## config.mk

```make
export PLATFORM = asap7
export DESIGN_NAME = amba_axi4lite_regbank_subordinate
export DESIGN_NICKNAME = d
export VERILOG_FILES = /design/src/rtl/amba_axi4lite_regbank_pkg.sv /design/src/rtl/amba_axi4lite_regbank_decode.sv /design/src/rtl/amba_axi4lite_regbank_subordinate.sv
export SDC_FILE = /design/constraint.sdc
export NUM_CORES = 1
export LEC_CHECK = 0
export ABC_AREA = 1
export ABC_CLOCK_PERIOD_IN_PS = 220
export BUFFER_PORTS_ARGS = -buffer_cell BUFx2_ASAP7_75t_R
export CAP_MARGIN = 5
export CELL_PAD_IN_SITES_DETAIL_PLACEMENT = 1
export CELL_PAD_IN_SITES_GLOBAL_PLACEMENT = 1
export CORE_AREA = 1 1 37.9 38.1
export CORNER = BC
export DETAILED_ROUTE_END_ITERATION = 10
export DIE_AREA = 0 0 38.9 39.1
export PLACE_DENSITY = 0.75
export SYNTH_ARGS = -nofsm -noshare
export SYNTH_HDL_FRONTEND = slang
export SYNTH_SLANG_ARGS = --single-unit
export TNS_END_PERCENT = 5
```

## constraint.sdc

```tcl
# times in ps, capacitances in fF
create_clock -name ACLK -period 220 [get_ports ACLK]
set_input_delay 44 -clock ACLK [delete_from_list [all_inputs] [get_ports ACLK]]
set_output_delay 44 -clock ACLK [all_outputs]
set_load 10 [all_outputs]
```

## src/rtl/amba_axi4lite_regbank_pkg.sv

```systemverilog
// Shared types and helpers for the AXI4-Lite register bank.
//   axi4lite_resp_t : AXI response encodings
//   merge()         : byte-strobe merge of new data into an old word (up to 64 bits)
package amba_axi4lite_regbank_pkg;

  typedef enum logic [1:0] {
    OKAY   = 2'b00,
    EXOKAY = 2'b01,
    SLVERR = 2'b10,
    DECERR = 2'b11
  } axi4lite_resp_t;

  localparam int MAX_DW   = 64;
  localparam int MAX_STRB = MAX_DW / 8;

  // Lanes with strb[b]=1 take the new byte, the rest keep the old byte.
  // Callers narrower than 64 bits zero-extend in and truncate out.
  function automatic logic [MAX_DW-1:0] merge(
    input logic [MAX_DW-1:0]   old_v,
    input logic [MAX_DW-1:0]   new_v,
    input logic [MAX_STRB-1:0] strb
  );
    logic [MAX_DW-1:0] r;
    r = old_v;
    for (int b = 0; b < MAX_STRB; b++)
      if (strb[b]) r[b*8 +: 8] = new_v[b*8 +: 8];
    return r;
  endfunction

endpackage

```

## src/rtl/amba_axi4lite_regbank_decode.sv

```systemverilog
// Address decode for the register bank (purely combinational).
//   addr_i     : byte address from AW or AR
//   in_range_o : address falls inside the bank
//   idx_o      : register index; sub-word byte offset bits are dropped so
//                unaligned addresses hit the containing register
module amba_axi4lite_regbank_decode #(
  parameter int                       ADDRESS_WIDTH = 32,
  parameter int                       DATA_WIDTH    = 32,
  parameter int                       NUM_REGS      = 16,
  parameter logic [ADDRESS_WIDTH-1:0] BASE_ADDR     = '0
) (
  input  logic [ADDRESS_WIDTH-1:0]    addr_i,
  output logic                        in_range_o,
  output logic [$clog2(NUM_REGS)-1:0] idx_o
);

  localparam int STRB_WIDTH = DATA_WIDTH / 8;
  localparam int LSB        = $clog2(STRB_WIDTH);
  localparam int IDX_W      = $clog2(NUM_REGS);

  logic [ADDRESS_WIDTH-1:0] off;

  // Subtraction wraps at ADDRESS_WIDTH, so addresses below BASE_ADDR
  // become huge offsets and fall out of range.
  assign off        = addr_i - BASE_ADDR;
  assign in_range_o = off < ADDRESS_WIDTH'(NUM_REGS * STRB_WIDTH);
  assign idx_o      = off[LSB +: IDX_W];

endmodule

```

## src/rtl/amba_axi4lite_regbank_subordinate.sv

```systemverilog
// AXI4-Lite subordinate exposing NUM_REGS registers of DATA_WIDTH bits.
//   ACLK/ARESETn      : clock, synchronous active-low reset
//   AW*/W*/B*         : write channels; AW and W are buffered independently
//                       and committed together once a B slot is free
//   AR*/R*            : read channels; one outstanding read
//   regs_o            : flattened register contents, reg i at [i*DATA_WIDTH +: DATA_WIDTH]
// All outputs come from flops, so no VALID->READY combinational path exists.
module amba_axi4lite_regbank_subordinate
  import amba_axi4lite_regbank_pkg::*;
#(
  parameter int                       ADDRESS_WIDTH = 32,
  parameter int                       DATA_WIDTH    = 32,
  parameter int                       NUM_REGS      = 16,
  parameter logic [ADDRESS_WIDTH-1:0] BASE_ADDR     = '0,
  parameter logic [DATA_WIDTH-1:0]    RESET_VALUE   = '0,
  localparam int                      STRB_WIDTH    = DATA_WIDTH / 8
) (
  input  logic                           ACLK,
  input  logic                           ARESETn,
  input  logic [ADDRESS_WIDTH-1:0]       AWADDR,
  input  logic [2:0]                     AWPROT,
  input  logic                           AWVALID,
  output logic                           AWREADY,
  input  logic [DATA_WIDTH-1:0]          WDATA,
  input  logic [STRB_WIDTH-1:0]          WSTRB,
  input  logic                           WVALID,
  output logic                           WREADY,
  output logic [1:0]                     BRESP,
  output logic                           BVALID,
  input  logic                           BREADY,
  input  logic [ADDRESS_WIDTH-1:0]       ARADDR,
  input  logic [2:0]                     ARPROT,
  input  logic                           ARVALID,
  output logic                           ARREADY,
  output logic [DATA_WIDTH-1:0]          RDATA,
  output logic [1:0]                     RRESP,
  output logic                           RVALID,
  input  logic                           RREADY,
  output logic [NUM_REGS*DATA_WIDTH-1:0] regs_o
);

  localparam int IDX_W = $clog2(NUM_REGS);

  // ---------------- state ----------------
  logic                                 run_q;
  logic                                 aw_full_q, aw_full_d;
  logic [ADDRESS_WIDTH-1:0]             aw_addr_q, aw_addr_d;
  logic                                 w_full_q,  w_full_d;
  logic [DATA_WIDTH-1:0]                w_data_q,  w_data_d;
  logic [STRB_WIDTH-1:0]                w_strb_q,  w_strb_d;
  logic                                 bvalid_q,  bvalid_d;
  axi4lite_resp_t                       bresp_q,   bresp_d;
  logic                                 rvalid_q,  rvalid_d;
  logic [DATA_WIDTH-1:0]                rdata_q,   rdata_d;
  axi4lite_resp_t                       rresp_q,   rresp_d;
  logic [NUM_REGS-1:0][DATA_WIDTH-1:0]  regs_q,    regs_d;

  logic             aw_hs, w_hs, ar_hs, commit;
  logic             wr_in_range, rd_in_range;
  logic [IDX_W-1:0] wr_idx, rd_idx;

  // Protection bits carry no meaning for this bank.
  logic unused_prot;
  assign unused_prot = ^{AWPROT, ARPROT};

  // ---------------- decode ----------------
  amba_axi4lite_regbank_decode #(
    .ADDRESS_WIDTH (ADDRESS_WIDTH),
    .DATA_WIDTH    (DATA_WIDTH),
    .NUM_REGS      (NUM_REGS),
    .BASE_ADDR     (BASE_ADDR)
  ) u_wr_dec (
    .addr_i     (aw_addr_q),
    .in_range_o (wr_in_range),
    .idx_o      (wr_idx)
  );

  // Read decode runs on the live ARADDR: data is sampled on the AR handshake.
  amba_axi4lite_regbank_decode #(
    .ADDRESS_WIDTH (ADDRESS_WIDTH),
    .DATA_WIDTH    (DATA_WIDTH),
    .NUM_REGS      (NUM_REGS),
    .BASE_ADDR     (BASE_ADDR)
  ) u_rd_dec (
    .addr_i     (ARADDR),
    .in_range_o (rd_in_range),
    .idx_o      (rd_idx)
  );

  // ---------------- handshakes ----------------
  assign AWREADY = run_q & ~aw_full_q;
  assign WREADY  = run_q & ~w_full_q;
  assign ARREADY = run_q & ~rvalid_q;

  assign aw_hs  = AWVALID & AWREADY;
  assign w_hs   = WVALID  & WREADY;
  assign ar_hs  = ARVALID & ARREADY;
  // Commit needs both halves and a B slot that is empty or draining this edge.
  assign commit = aw_full_q & w_full_q & (~bvalid_q | BREADY);

  // ---------------- write path ----------------
  // A handshake can only occur into an empty buffer, so set and clear never
  // collide on the same buffer in one cycle.
  always_comb begin
    aw_full_d = aw_full_q;
    aw_addr_d = aw_addr_q;
    w_full_d  = w_full_q;
    w_data_d  = w_data_q;
    w_strb_d  = w_strb_q;
    bvalid_d  = bvalid_q;
    bresp_d   = bresp_q;
    if (commit) begin
      aw_full_d = 1'b0;
      w_full_d  = 1'b0;
    end
    if (aw_hs) begin
      aw_full_d = 1'b1;
      aw_addr_d = AWADDR;
    end
    if (w_hs) begin
      w_full_d = 1'b1;
      w_data_d = WDATA;
      w_strb_d = WSTRB;
    end
    if (commit) begin
      bvalid_d = 1'b1;
      bresp_d  = wr_in_range ? OKAY : SLVERR;
    end else if (BREADY) begin
      bvalid_d = 1'b0;
    end
  end

  // Per-register next state: only the addressed register merges the strobed bytes.
  for (genvar i = 0; i < NUM_REGS; i++) begin : g_reg
    logic              wr_en;
    logic [MAX_DW-1:0] merged;
    assign wr_en       = commit & wr_in_range & (wr_idx == IDX_W'(i));
    assign merged      = merge(MAX_DW'(regs_q[i]), MAX_DW'(w_data_q), MAX_STRB'(w_strb_q));
    assign regs_d[i]   = wr_en ? merged[DATA_WIDTH-1:0] : regs_q[i];
  end

  // ---------------- read path ----------------
  // regs_q is the pre-commit value, so a same-edge read of a register being
  // written returns the old contents.
  always_comb begin
    rvalid_d = rvalid_q;
    rdata_d  = rdata_q;
    rresp_d  = rresp_q;
    if (ar_hs) begin
      rvalid_d = 1'b1;
      rdata_d  = rd_in_range ? regs_q[rd_idx] : '0;
      rresp_d  = rd_in_range ? OKAY : SLVERR;
    end else if (RREADY) begin
      rvalid_d = 1'b0;
    end
  end

  // ---------------- registers ----------------
  always_ff @(posedge ACLK) begin
    if (!ARESETn) begin
      run_q     <= 1'b0;
      aw_full_q <= 1'b0;
      aw_addr_q <= '0;
      w_full_q  <= 1'b0;
      w_data_q  <= '0;
      w_strb_q  <= '0;
      bvalid_q  <= 1'b0;
      bresp_q   <= OKAY;
      rvalid_q  <= 1'b0;
      rdata_q   <= '0;
      rresp_q   <= OKAY;
      regs_q    <= {NUM_REGS{RESET_VALUE}};
    end else begin
      run_q     <= 1'b1;
      aw_full_q <= aw_full_d;
      aw_addr_q <= aw_addr_d;
      w_full_q  <= w_full_d;
      w_data_q  <= w_data_d;
      w_strb_q  <= w_strb_d;
      bvalid_q  <= bvalid_d;
      bresp_q   <= bresp_d;
      rvalid_q  <= rvalid_d;
      rdata_q   <= rdata_d;
      rresp_q   <= rresp_d;
      regs_q    <= regs_d;
    end
  end

  assign BVALID = bvalid_q;
  assign BRESP  = bresp_q;
  assign RVALID = rvalid_q;
  assign RDATA  = rdata_q;
  assign RRESP  = rresp_q;
  assign regs_o = regs_q;

endmodule

```

* After elaboration in Yosys (flattened, before gate mapping)
Cells that the tools add are included.
Word-level totals: flip-flop bits (word level) 621, input bits 113, output and inout bits 553, logic and storage cells 205
Cells by class: magnitude comparators 3, eq/ne operators 15, mux-type cells 13, bitwise operators 30, reductions and logical operators 69
Operator list (number):
- binary-select mux 32 bit (select 4 bit) | 1
- AND reduction 2 bit | 64
- < comparator 32 x 7 -> 1 bit (second input constant) | 2
- 2-to-1 mux 32 bit | 2
- == test 4 bit (second input constant) | 8
- AND 1 bit | 25
- == test 4 x 3 -> 1 bit (second input constant) | 4
- == test 4 x 2 -> 1 bit (second input constant) | 2
- 2-to-1 mux 1 bit | 8
- nonzero test 2 bit | 4
- < comparator 4 x 5 -> 1 bit (second input constant) | 1
- == test 4 x 1 -> 1 bit (second input constant) | 1
- logical NOT 4 bit | 1
- 2-to-1 mux 2 bit | 2
- NOT 1 bit | 4
- OR 1 bit | 1

* Depth between registers and ports, before layout
Gate-level depths: netlist of run 1.
depth after elaboration 6, gate-level depth with buffers 11, depth with buffers taken out 9

* By module
A second synthesis of run 1 with hierarchy kept.
Unflattened totals: cells, all modules 4541, area, all modules 584.323 um^2
By module, submodules not included:
- amba_axi4lite_regbank_subordinate | times used 1, cells an instance 4483, area each 578.782 um^2
- amba_axi4lite_regbank_decode | times used 2, cells an instance 29, area each 2.770 um^2

* Worst setup path before layout of run 1
No wires, ideal clock.
path kind register to register, start point register rvalid_q, in the netlist RVALID, end point register rdata_q[23], in the netlist RDATA[23], arrival 230.1 ps, required time 208.4 ps, path slack -21.7 ps, cell stages (with the launch flop) 11, buffers on the path 1, clock period less this slack 241.7 ps, cells stage by stage DFFHQNx1 INVx1 NOR2x1 AND2x2 NAND3x1 NOR2x1 NAND2x1 BUFx2 NOR2x1 NAND2x1 AOI21x1
Between the ends: word-level cells in the longest chain between the ends 3
RTL lines:
- start, declared | RTL line amba_axi4lite_regbank_subordinate.sv:53 | logic rvalid_q, rvalid_d;
- start signal, assigned | RTL line amba_axi4lite_regbank_subordinate.sv:182 | rvalid_q <= rvalid_d;
- NOT 1 bit | RTL line amba_axi4lite_regbank_subordinate.sv:93 | assign ARREADY = run_q & ~rvalid_q;
- AND 1 bit | RTL line amba_axi4lite_regbank_subordinate.sv:93
- AND 1 bit | RTL line amba_axi4lite_regbank_subordinate.sv:97 | assign ar_hs = ARVALID & ARREADY;
- end signal, assigned | RTL line amba_axi4lite_regbank_subordinate.sv:183 | rdata_q <= rdata_d;
- end, declared | RTL line amba_axi4lite_regbank_subordinate.sv:54 | logic [DATA_WIDTH-1:0] rdata_q, rdata_d;
Every way passes these cells. A chain may end at the register's enable or synchronous reset.

* Worst setup path after layout of run 1
start point register aw_addr_q[10], end point register regs_q (netlist bit regs_o[266])
Between the ends: word-level cells in the longest chain between the ends 4
RTL lines:
- start, declared | RTL line amba_axi4lite_regbank_subordinate.sv:47 | logic [ADDRESS_WIDTH-1:0] aw_addr_q, aw_addr_d;
- start signal, assigned | RTL line amba_axi4lite_regbank_subordinate.sv:176 | aw_addr_q <= aw_addr_d;
- < comparator 32 x 7 -> 1 bit | RTL line amba_axi4lite_regbank_decode.sv:26 | assign in_range_o = off < ADDRESS_WIDTH'(NUM_REGS * STRB_WIDTH);
- AND 1 bit (2 in series) | RTL line amba_axi4lite_regbank_subordinate.sv:137 | assign wr_en = commit & wr_in_range & (wr_idx == IDX_W'(i));
- AND reduction 2 bit (no line)
- end signal, assigned | RTL line amba_axi4lite_regbank_subordinate.sv:172 | regs_q <= {NUM_REGS{RESET_VALUE}};
- end signal, assigned | RTL line amba_axi4lite_regbank_subordinate.sv:185 | regs_q <= regs_d;
- end, declared | RTL line amba_axi4lite_regbank_subordinate.sv:56 | logic [NUM_REGS-1:0][DATA_WIDTH-1:0] regs_q, regs_d;
Every way passes these cells.

==> impl_metrics.ini, run 1 <==
[critical_path]
worstPathRequired_ps = 282
cp_max_fo = 8
startpoint_type = flip-flop
path_class = flip-flop to flip-flop
cp-end-kind = flip-flop
crit_arrival_ps = 308

[timing]
rsz0062_at_grt = yes
hold_violations = 0
finalCritPeriodShare_pct = 112
fin_tns_setup_ps = -7452
slew_headroom_pct = 51.4
tightest_slew_ps = 156
maxSlewViolCount = 0
whs_ps = 6.20
max_freq_mhz = 4060
finalSetupViolations = 520
setup_slack_ps = -26.4
skew_ps = 9.17
finalCriticalPeriod_ps = 246

[floorplanning]
rows = 137
coreArea_sq_mm = 0.00136
die-width_um = 38.9
initial_core_util_pct = 41.6
die-area_sq_mm = 0.00152
io_pins = 666
die_y_um = 39.1

[clock_tree]
cts_sinks = 617
clockBufferDepth = 3
clkTransAtPathRegs_ps = 15
cts_root_buffer = BUFx8
cts_tree = built
insertion_delay_ps = 77
cts_made_buffers = 37
ctsHtreeMaxLevel = 2

[yosys]
yosysWarnings = 1
ys_types = 32
ys_seq_area_share_pct = 31.7
avgSynthCellArea_sq_um = 0.132
synth_top_area_share_pct = 31.7
ys_ff_latch = 617
syn-cell-area_sq_um = 567
netlist_top_cells_area = DFFHQNx1 (32%), NOR3x1 (15%), OAI21x1 (11%)
synthCells = 4299
synth.largest_area_cell = DFFHQNx1

[grt]
m2_usage_pct = 29.4
grt_pass1_wl_um = 25600
gr-usage-all-layers_pct = 13.9
grt_use_m4_pct = 4.05
grt_pass1_vias = 39400
gr-total-overflow = 0
grt_util_m3_pct = 31.1
grt_max_degree = 53
grt.busiest_layer = M3

[run_status]
status = finished, violations left
violations = setup timing

[power_and_ir_drop]
vdd_ir_drop_max_mv = 7.29
power.density_mw_per_mm2 = 13900
leakagePower_nw = 417

[final_layout]
nets = 5350
drive_gt1_share_pct = 33.2
diodes = 0
syn2layout_area_growth_pct = 19.6
fin_util_pct = 49.8

[place]
io_buffers = 653
gp_congestion = 0.596
dpl_worst_slack_ps = -31.4
dp_hpwl_um = 14100

[route]
wl_per_cell_um = 3.26
ant_nets = 0
avgViaCountPerCell = 7.67
drc = 0
wirelength_um = 18300
dr_total_vias = 43000
drtPass1Iterations = 6
drt_iter0_markers = 510

[min_path]
hold_path_class = input port to flip-flop

[run]
maxCapViolations = 0
## synth_stat cells, drive strengths merged
| library cell | instances |
|---|---|
| OA21 | 194 |
| OAI21 | 545 |
| OA211 | 67 |
| NOR3 | 576 |
| DFFHQN | 617 |
| AO21 | 64 |
| AO221 | 32 |
| INV | 601 |
| BUF | 350 |
| NOR2 | 702 |
| TIELO | 1 |
| AOI211 | 97 |
| NAND2 | 350 |
| NAND3 | 21 |
| AOI21 | 34 |
| OR4 | 1 |
| OR2 | 2 |
| AND3 | 4 |
| AND2 | 9 |
| AOI221 | 32 |
## final cells by class
| type | instances | area (sq um) |
|---|---|---|
| clock buffers | 58 | 15.4 |
| clock inverters | 5 | 0.423 |
| fillers | 9045 | 684 |
| inverters | 601 | 26.4 |
| multi-input cells | 2730 | 333 |
| flip-flops and latches | 617 | 180 |
| well taps | 343 | 10.0 |
| tie cells | 2 | 0.0875 |
| repair buffers | 1248 | 113 |
## flip-flops by register name, summed over array words and instances (netlist names)
register / flops
regs_o: 512
RDATA: 32
w_data_q: 32
aw_addr_q: 30
w_strb_q: 4
BRESP: 1
BVALID: 1
RRESP: 1
RVALID: 1
aw_full_q: 1
run_q: 1
w_full_q: 1
## stage by stage
stage,total power [mW],cell area (sq um),std cells
floorplan,5.47,567,4300
global placement,5.84,642,5367
detailed placement,5.84,642,5367
CTS,9.39,672,5579
global route,9.58,679,5604
finish,9.42,679,5604
## cells in the final DEF, fill, tap and decap left out, drive strengths merged
| cell | netlist | final |
|---|---|---|
| NAND3 | 21 | 21 |
| NAND2 | 350 | 350 |
| NOR2 | 702 | 702 |
| OAI21 | 545 | 545 |
| TIELO | 1 | 2 |
| DFFHQN | 617 | 617 |
| AO21 | 64 | 64 |
| AO221 | 32 | 32 |
| OA211 | 67 | 67 |
| AOI221 | 32 | 32 |
| OA21 | 194 | 194 |
| AOI211 | 97 | 97 |
| AND3 | 4 | 4 |
| NOR3 | 576 | 576 |
| AND2 | 9 | 9 |
| INV | 601 | 606 |
| BUF | 350 | 1306 |
| OR2 | 2 | 2 |
| AOI21 | 34 | 34 |
| OR4 | 1 | 1 |
## worst paths after layout
check | start | endpoint | slack [ps] | cells past startpoint
worst max-delay path | aw_addr_q[10] | regs_o[266] | -26 | 10
worst min-delay path | ARVALID | RVALID | 6 | 3
worst max register to register | aw_addr_q[10] | regs_o[266] | -26 | 10
worst min register to register | BRESP[1] | BRESP[1] | 44 | 1
## report_power, final
part | internal [mW] | total (mW) | leakage [nW] | switching [mW]
clock network | 1.97 | 3.61 | 15.5 | 1.65
logic | 0.516 | 1.49 | 300 | 0.977
registers | 4.27 | 4.31 | 102 | 0.0394
total | 6.76 | 9.42 | 417 | 2.66
## repair_timing
action	CTS	global route
endpoints found under the hold margin	71	0
pin swaps	26	25
setup buffers	6	21
gates cloned	4	5
resized for setup	65	51
endpoints found under the setup margin	516	549
hold buffers	139	0
## kinds of logic (layout without fill, tap and decap cells)
family / Yosys count / count (layout) / synth area share, %
AOI/OAI and AO/OA: 1065 / 1065 / 22.7
buffers and inverters: 951 / 1912 / 10.4
DFF: 617 / 617 / 31.7
and+or+nand+nor: 1665 / 1665 / 35.1
other: 1 / 2 / 0.00771
## worst max-delay path: stages, from the launching register on
cell and delay (ps):
DFFHQNx1 42, NAND2x1 15, NOR2x1 14, AND2x2 21, NAND2x2 10, NOR2x2 17, BUFx12f 21, NAND3x2 29
BUFx6f 23, NOR3x1 13, NOR2x1 11
## routing by layer
layer | up-vias | routed length [um]
M4 | 444 | 1750
M7 | - | 7
M2 | 24500 | 6500
M6 | 2 | 4
M3 | 2355 | 9540
M5 | 6 | 492
M1 | 15700 | -
(Power assumes the default switching activity.)
==> run 2, diff against run 1 <==
--- a/config.mk
+++ b/config.mk
@@ -6,16 +6,16 @@
 export NUM_CORES = 1
 export LEC_CHECK = 0
 export ABC_AREA = 1
-export ABC_CLOCK_PERIOD_IN_PS = 220
+export ABC_CLOCK_PERIOD_IN_PS = 250
 export BUFFER_PORTS_ARGS = -buffer_cell BUFx2_ASAP7_75t_R
 export CAP_MARGIN = 5
 export CELL_PAD_IN_SITES_DETAIL_PLACEMENT = 1
 export CELL_PAD_IN_SITES_GLOBAL_PLACEMENT = 1
-export CORE_AREA = 1 1 37.9 38.1
+export CORE_AREA = 1 1 36.3 36.5
 export CORNER = BC
 export DETAILED_ROUTE_END_ITERATION = 10
-export DIE_AREA = 0 0 38.9 39.1
-export PLACE_DENSITY = 0.75
+export DIE_AREA = 0 0 37.3 37.5
+export PLACE_DENSITY = 0.78
 export SYNTH_ARGS = -nofsm -noshare
 export SYNTH_HDL_FRONTEND = slang
 export SYNTH_SLANG_ARGS = --single-unit
==> constraint.sdc (replaced) <==
# times in ps, capacitances in fF
create_clock -name ACLK -period 250 [get_ports ACLK]
set_input_delay 50 -clock ACLK [delete_from_list [all_inputs] [get_ports ACLK]]
set_output_delay 50 -clock ACLK [all_outputs]
set_load 10 [all_outputs]
==> run 2 against run 1 <==
The run now ends clean. Count of clock-buffer cells in the layout is 7 lower. Cell count shrank 2.7%. Fmax shrank 0.70%. Via count fell by 2.1%. Core utilization up 3.0 points. Global-route usage is 0.70 points higher. Register-to-register slack better by 28 ps. Clock power fell by 16%.
==> impl_metrics.ini, run 2 (same netlist as run 1, synthesis figures left out) <==
[final_layout]
fin_util_pct = 52.8
drive_gt1_share_pct = 30.9
syn2layout_area_growth_pct = 16.1
layout_common_cells = BUFx2 (773), NOR2x1 (649), DFFHQNx1 (613)
diodes = 0
largest_reg_flops = 512
layout.cells.most_common = BUFx2
nets = 5212

[timing]
tightest_slew_ps = 217
slew_headroom_pct = 32.3
maxSlewViolCount = 0
skew_ps = 12.2
finalCriticalPeriod_ps = 248
rsz0062_at_grt = yes
finalCritPeriodShare_pct = 99.3
whs_ps = 6.36
max_freq_mhz = 4030
finalSetupViolations = 0
fin_tns_setup_ps = 0
hold_violations = 0

[critical_path]
crit_top_cell = NOR2x1
crit_arrival_ps = 309
cp_max_fo = 14
path_class = flip-flop to flip-flop
cp-end-kind = flip-flop
crit_slowest_cell = DFFHQNx1
critPathMaxStageDelay_ps = 45
rr_worst_depth = 10
worstPathRequired_ps = 311
startpoint_type = flip-flop
path_cells = NAND2x1 > NOR2x1 > AND2x2 > NAND2x2 > NOR2x2 > BUFx12f > NAND3x2 > BUFx6f > NOR3x1 > NOR2x1

[place]
dp_hpwl_um = 13400
gp_congestion = 0.614
io_buffers = 653

[floorplanning]
rows = 131
coreArea_sq_mm = 0.00125
io_pins = 666
initial_core_util_pct = 45.5
die_y_um = 37.5
die-width_um = 37.3
die-area_sq_mm = 0.00140

[grt]
grt.busiest_layer = M3
gr-usage-all-layers_pct = 14.6
m2_usage_pct = 30.2
grt_pass1_wl_um = 24700
grt_max_degree = 74
gr-total-overflow = 0
grt_util_m3_pct = 32.1
grt_pass1_vias = 39000
grt_use_m4_pct = 5.07

[route]
wl_m4_um = 1850
dr_total_vias = 42100
wl_per_cell_um = 3.20
drtPass1Iterations = 4
route.m3.wl_um = 8990
drc = 0
drt_iter0_markers = 518
avgViaCountPerCell = 7.72
wirelength_um = 17500
wl_m2_um = 6020
ant_nets = 0

[power_and_ir_drop]
power_mw = 8.03
leakagePower_nw = 394
vdd_ir_drop_max_mv = 5.75
power.density_mw_per_mm2 = 12200

[clock_tree]
insertion_delay_ps = 79
clockBufferDepth = 3
cts_sinks = 617
ctsHtreeMaxLevel = 2
cts_tree = built
cts_root_buffer = BUFx8
cts_made_buffers = 37
clkTransAtPathRegs_ps = 18

[run_status]
status = complete, no violations

[min_path]
min_delay_path_depth = 3
hold_path_class = input port to flip-flop

[run]
maxCapViolations = 0
[run 2: final timing paths]
kind / startpoint / endpoint / slack, ps
worst max-delay path: aw_addr_q[11] / regs_o[165] / 2
worst min-delay path: AWADDR[8] / aw_addr_q[8] / 6
worst max register to register: aw_addr_q[11] / regs_o[165] / 2
worst min register to register: BRESP[1] / BRESP[1] / 43
[run 2: repair_timing]
| action | 4_1_cts | 5_1_grt |
|---|---|---|
| endpoints found under the setup margin | 3 | 261 |
| setup buffers | 3 | 19 |
| hold buffers | 122 | 0 |
| gates resized for setup | 11 | 26 |
| hold endpoints to repair | 70 | 0 |
| cloned | 1 | 1 |
| pin swaps | 1 | 12 |
[run 2: critical path, delay by kind of cell (launching register included)]
| family | cells | cell delay [ps] |
|---|---|---|
| buf+inv | 2 | 45 |
| flops | 1 | 45 |
| simple gates | 8 | 120 |
[run 2: final cells by class]
type                            instances  area (sq um)
Tap cell                              328          9.56
Multi-Input combinational cell       2730           330
Tie cell                                2        0.0875
Clock buffer                           51          13.7
Fill cell                            8502           589
Clock inverter                         11          1.40
Sequential cell                       617           180
Timing Repair Buffer                 1110          96.8
Inverter                              601          26.4
[run 2: per-stage QoR]
stage | instances | setup WS [ps] | area [sq um]
6_report | 5450 | 1.82 | 658
3_5_place_dp | 5242 | -8.85 | 630
3_3_place_gp | 5242 | -5.68 | 630
2_1_floorplan | 4300 | 8.25 | 567
5_1_grt | 5450 | -4.50 | 658
4_1_cts | 5430 | 2.88 | 655
[run 2: where the power goes]
| part | switching, mW | internal (mW) | total, mW |
|---|---|---|---|
| Sequential | 0.0351 | 3.76 | 3.79 |
| Combinational | 0.822 | 0.391 | 1.21 |
| Clock | 1.46 | 1.56 | 3.02 |
| Total | 2.31 | 5.71 | 8.03 |
[run 2: layer usage]
metal  share of wire (%)  up-vias
M1                     -    15500
M2                    34    23800
M3                    51     2354
M4                    11      469
M5                   3.4        2
M6                     0        0
M7                     0        -
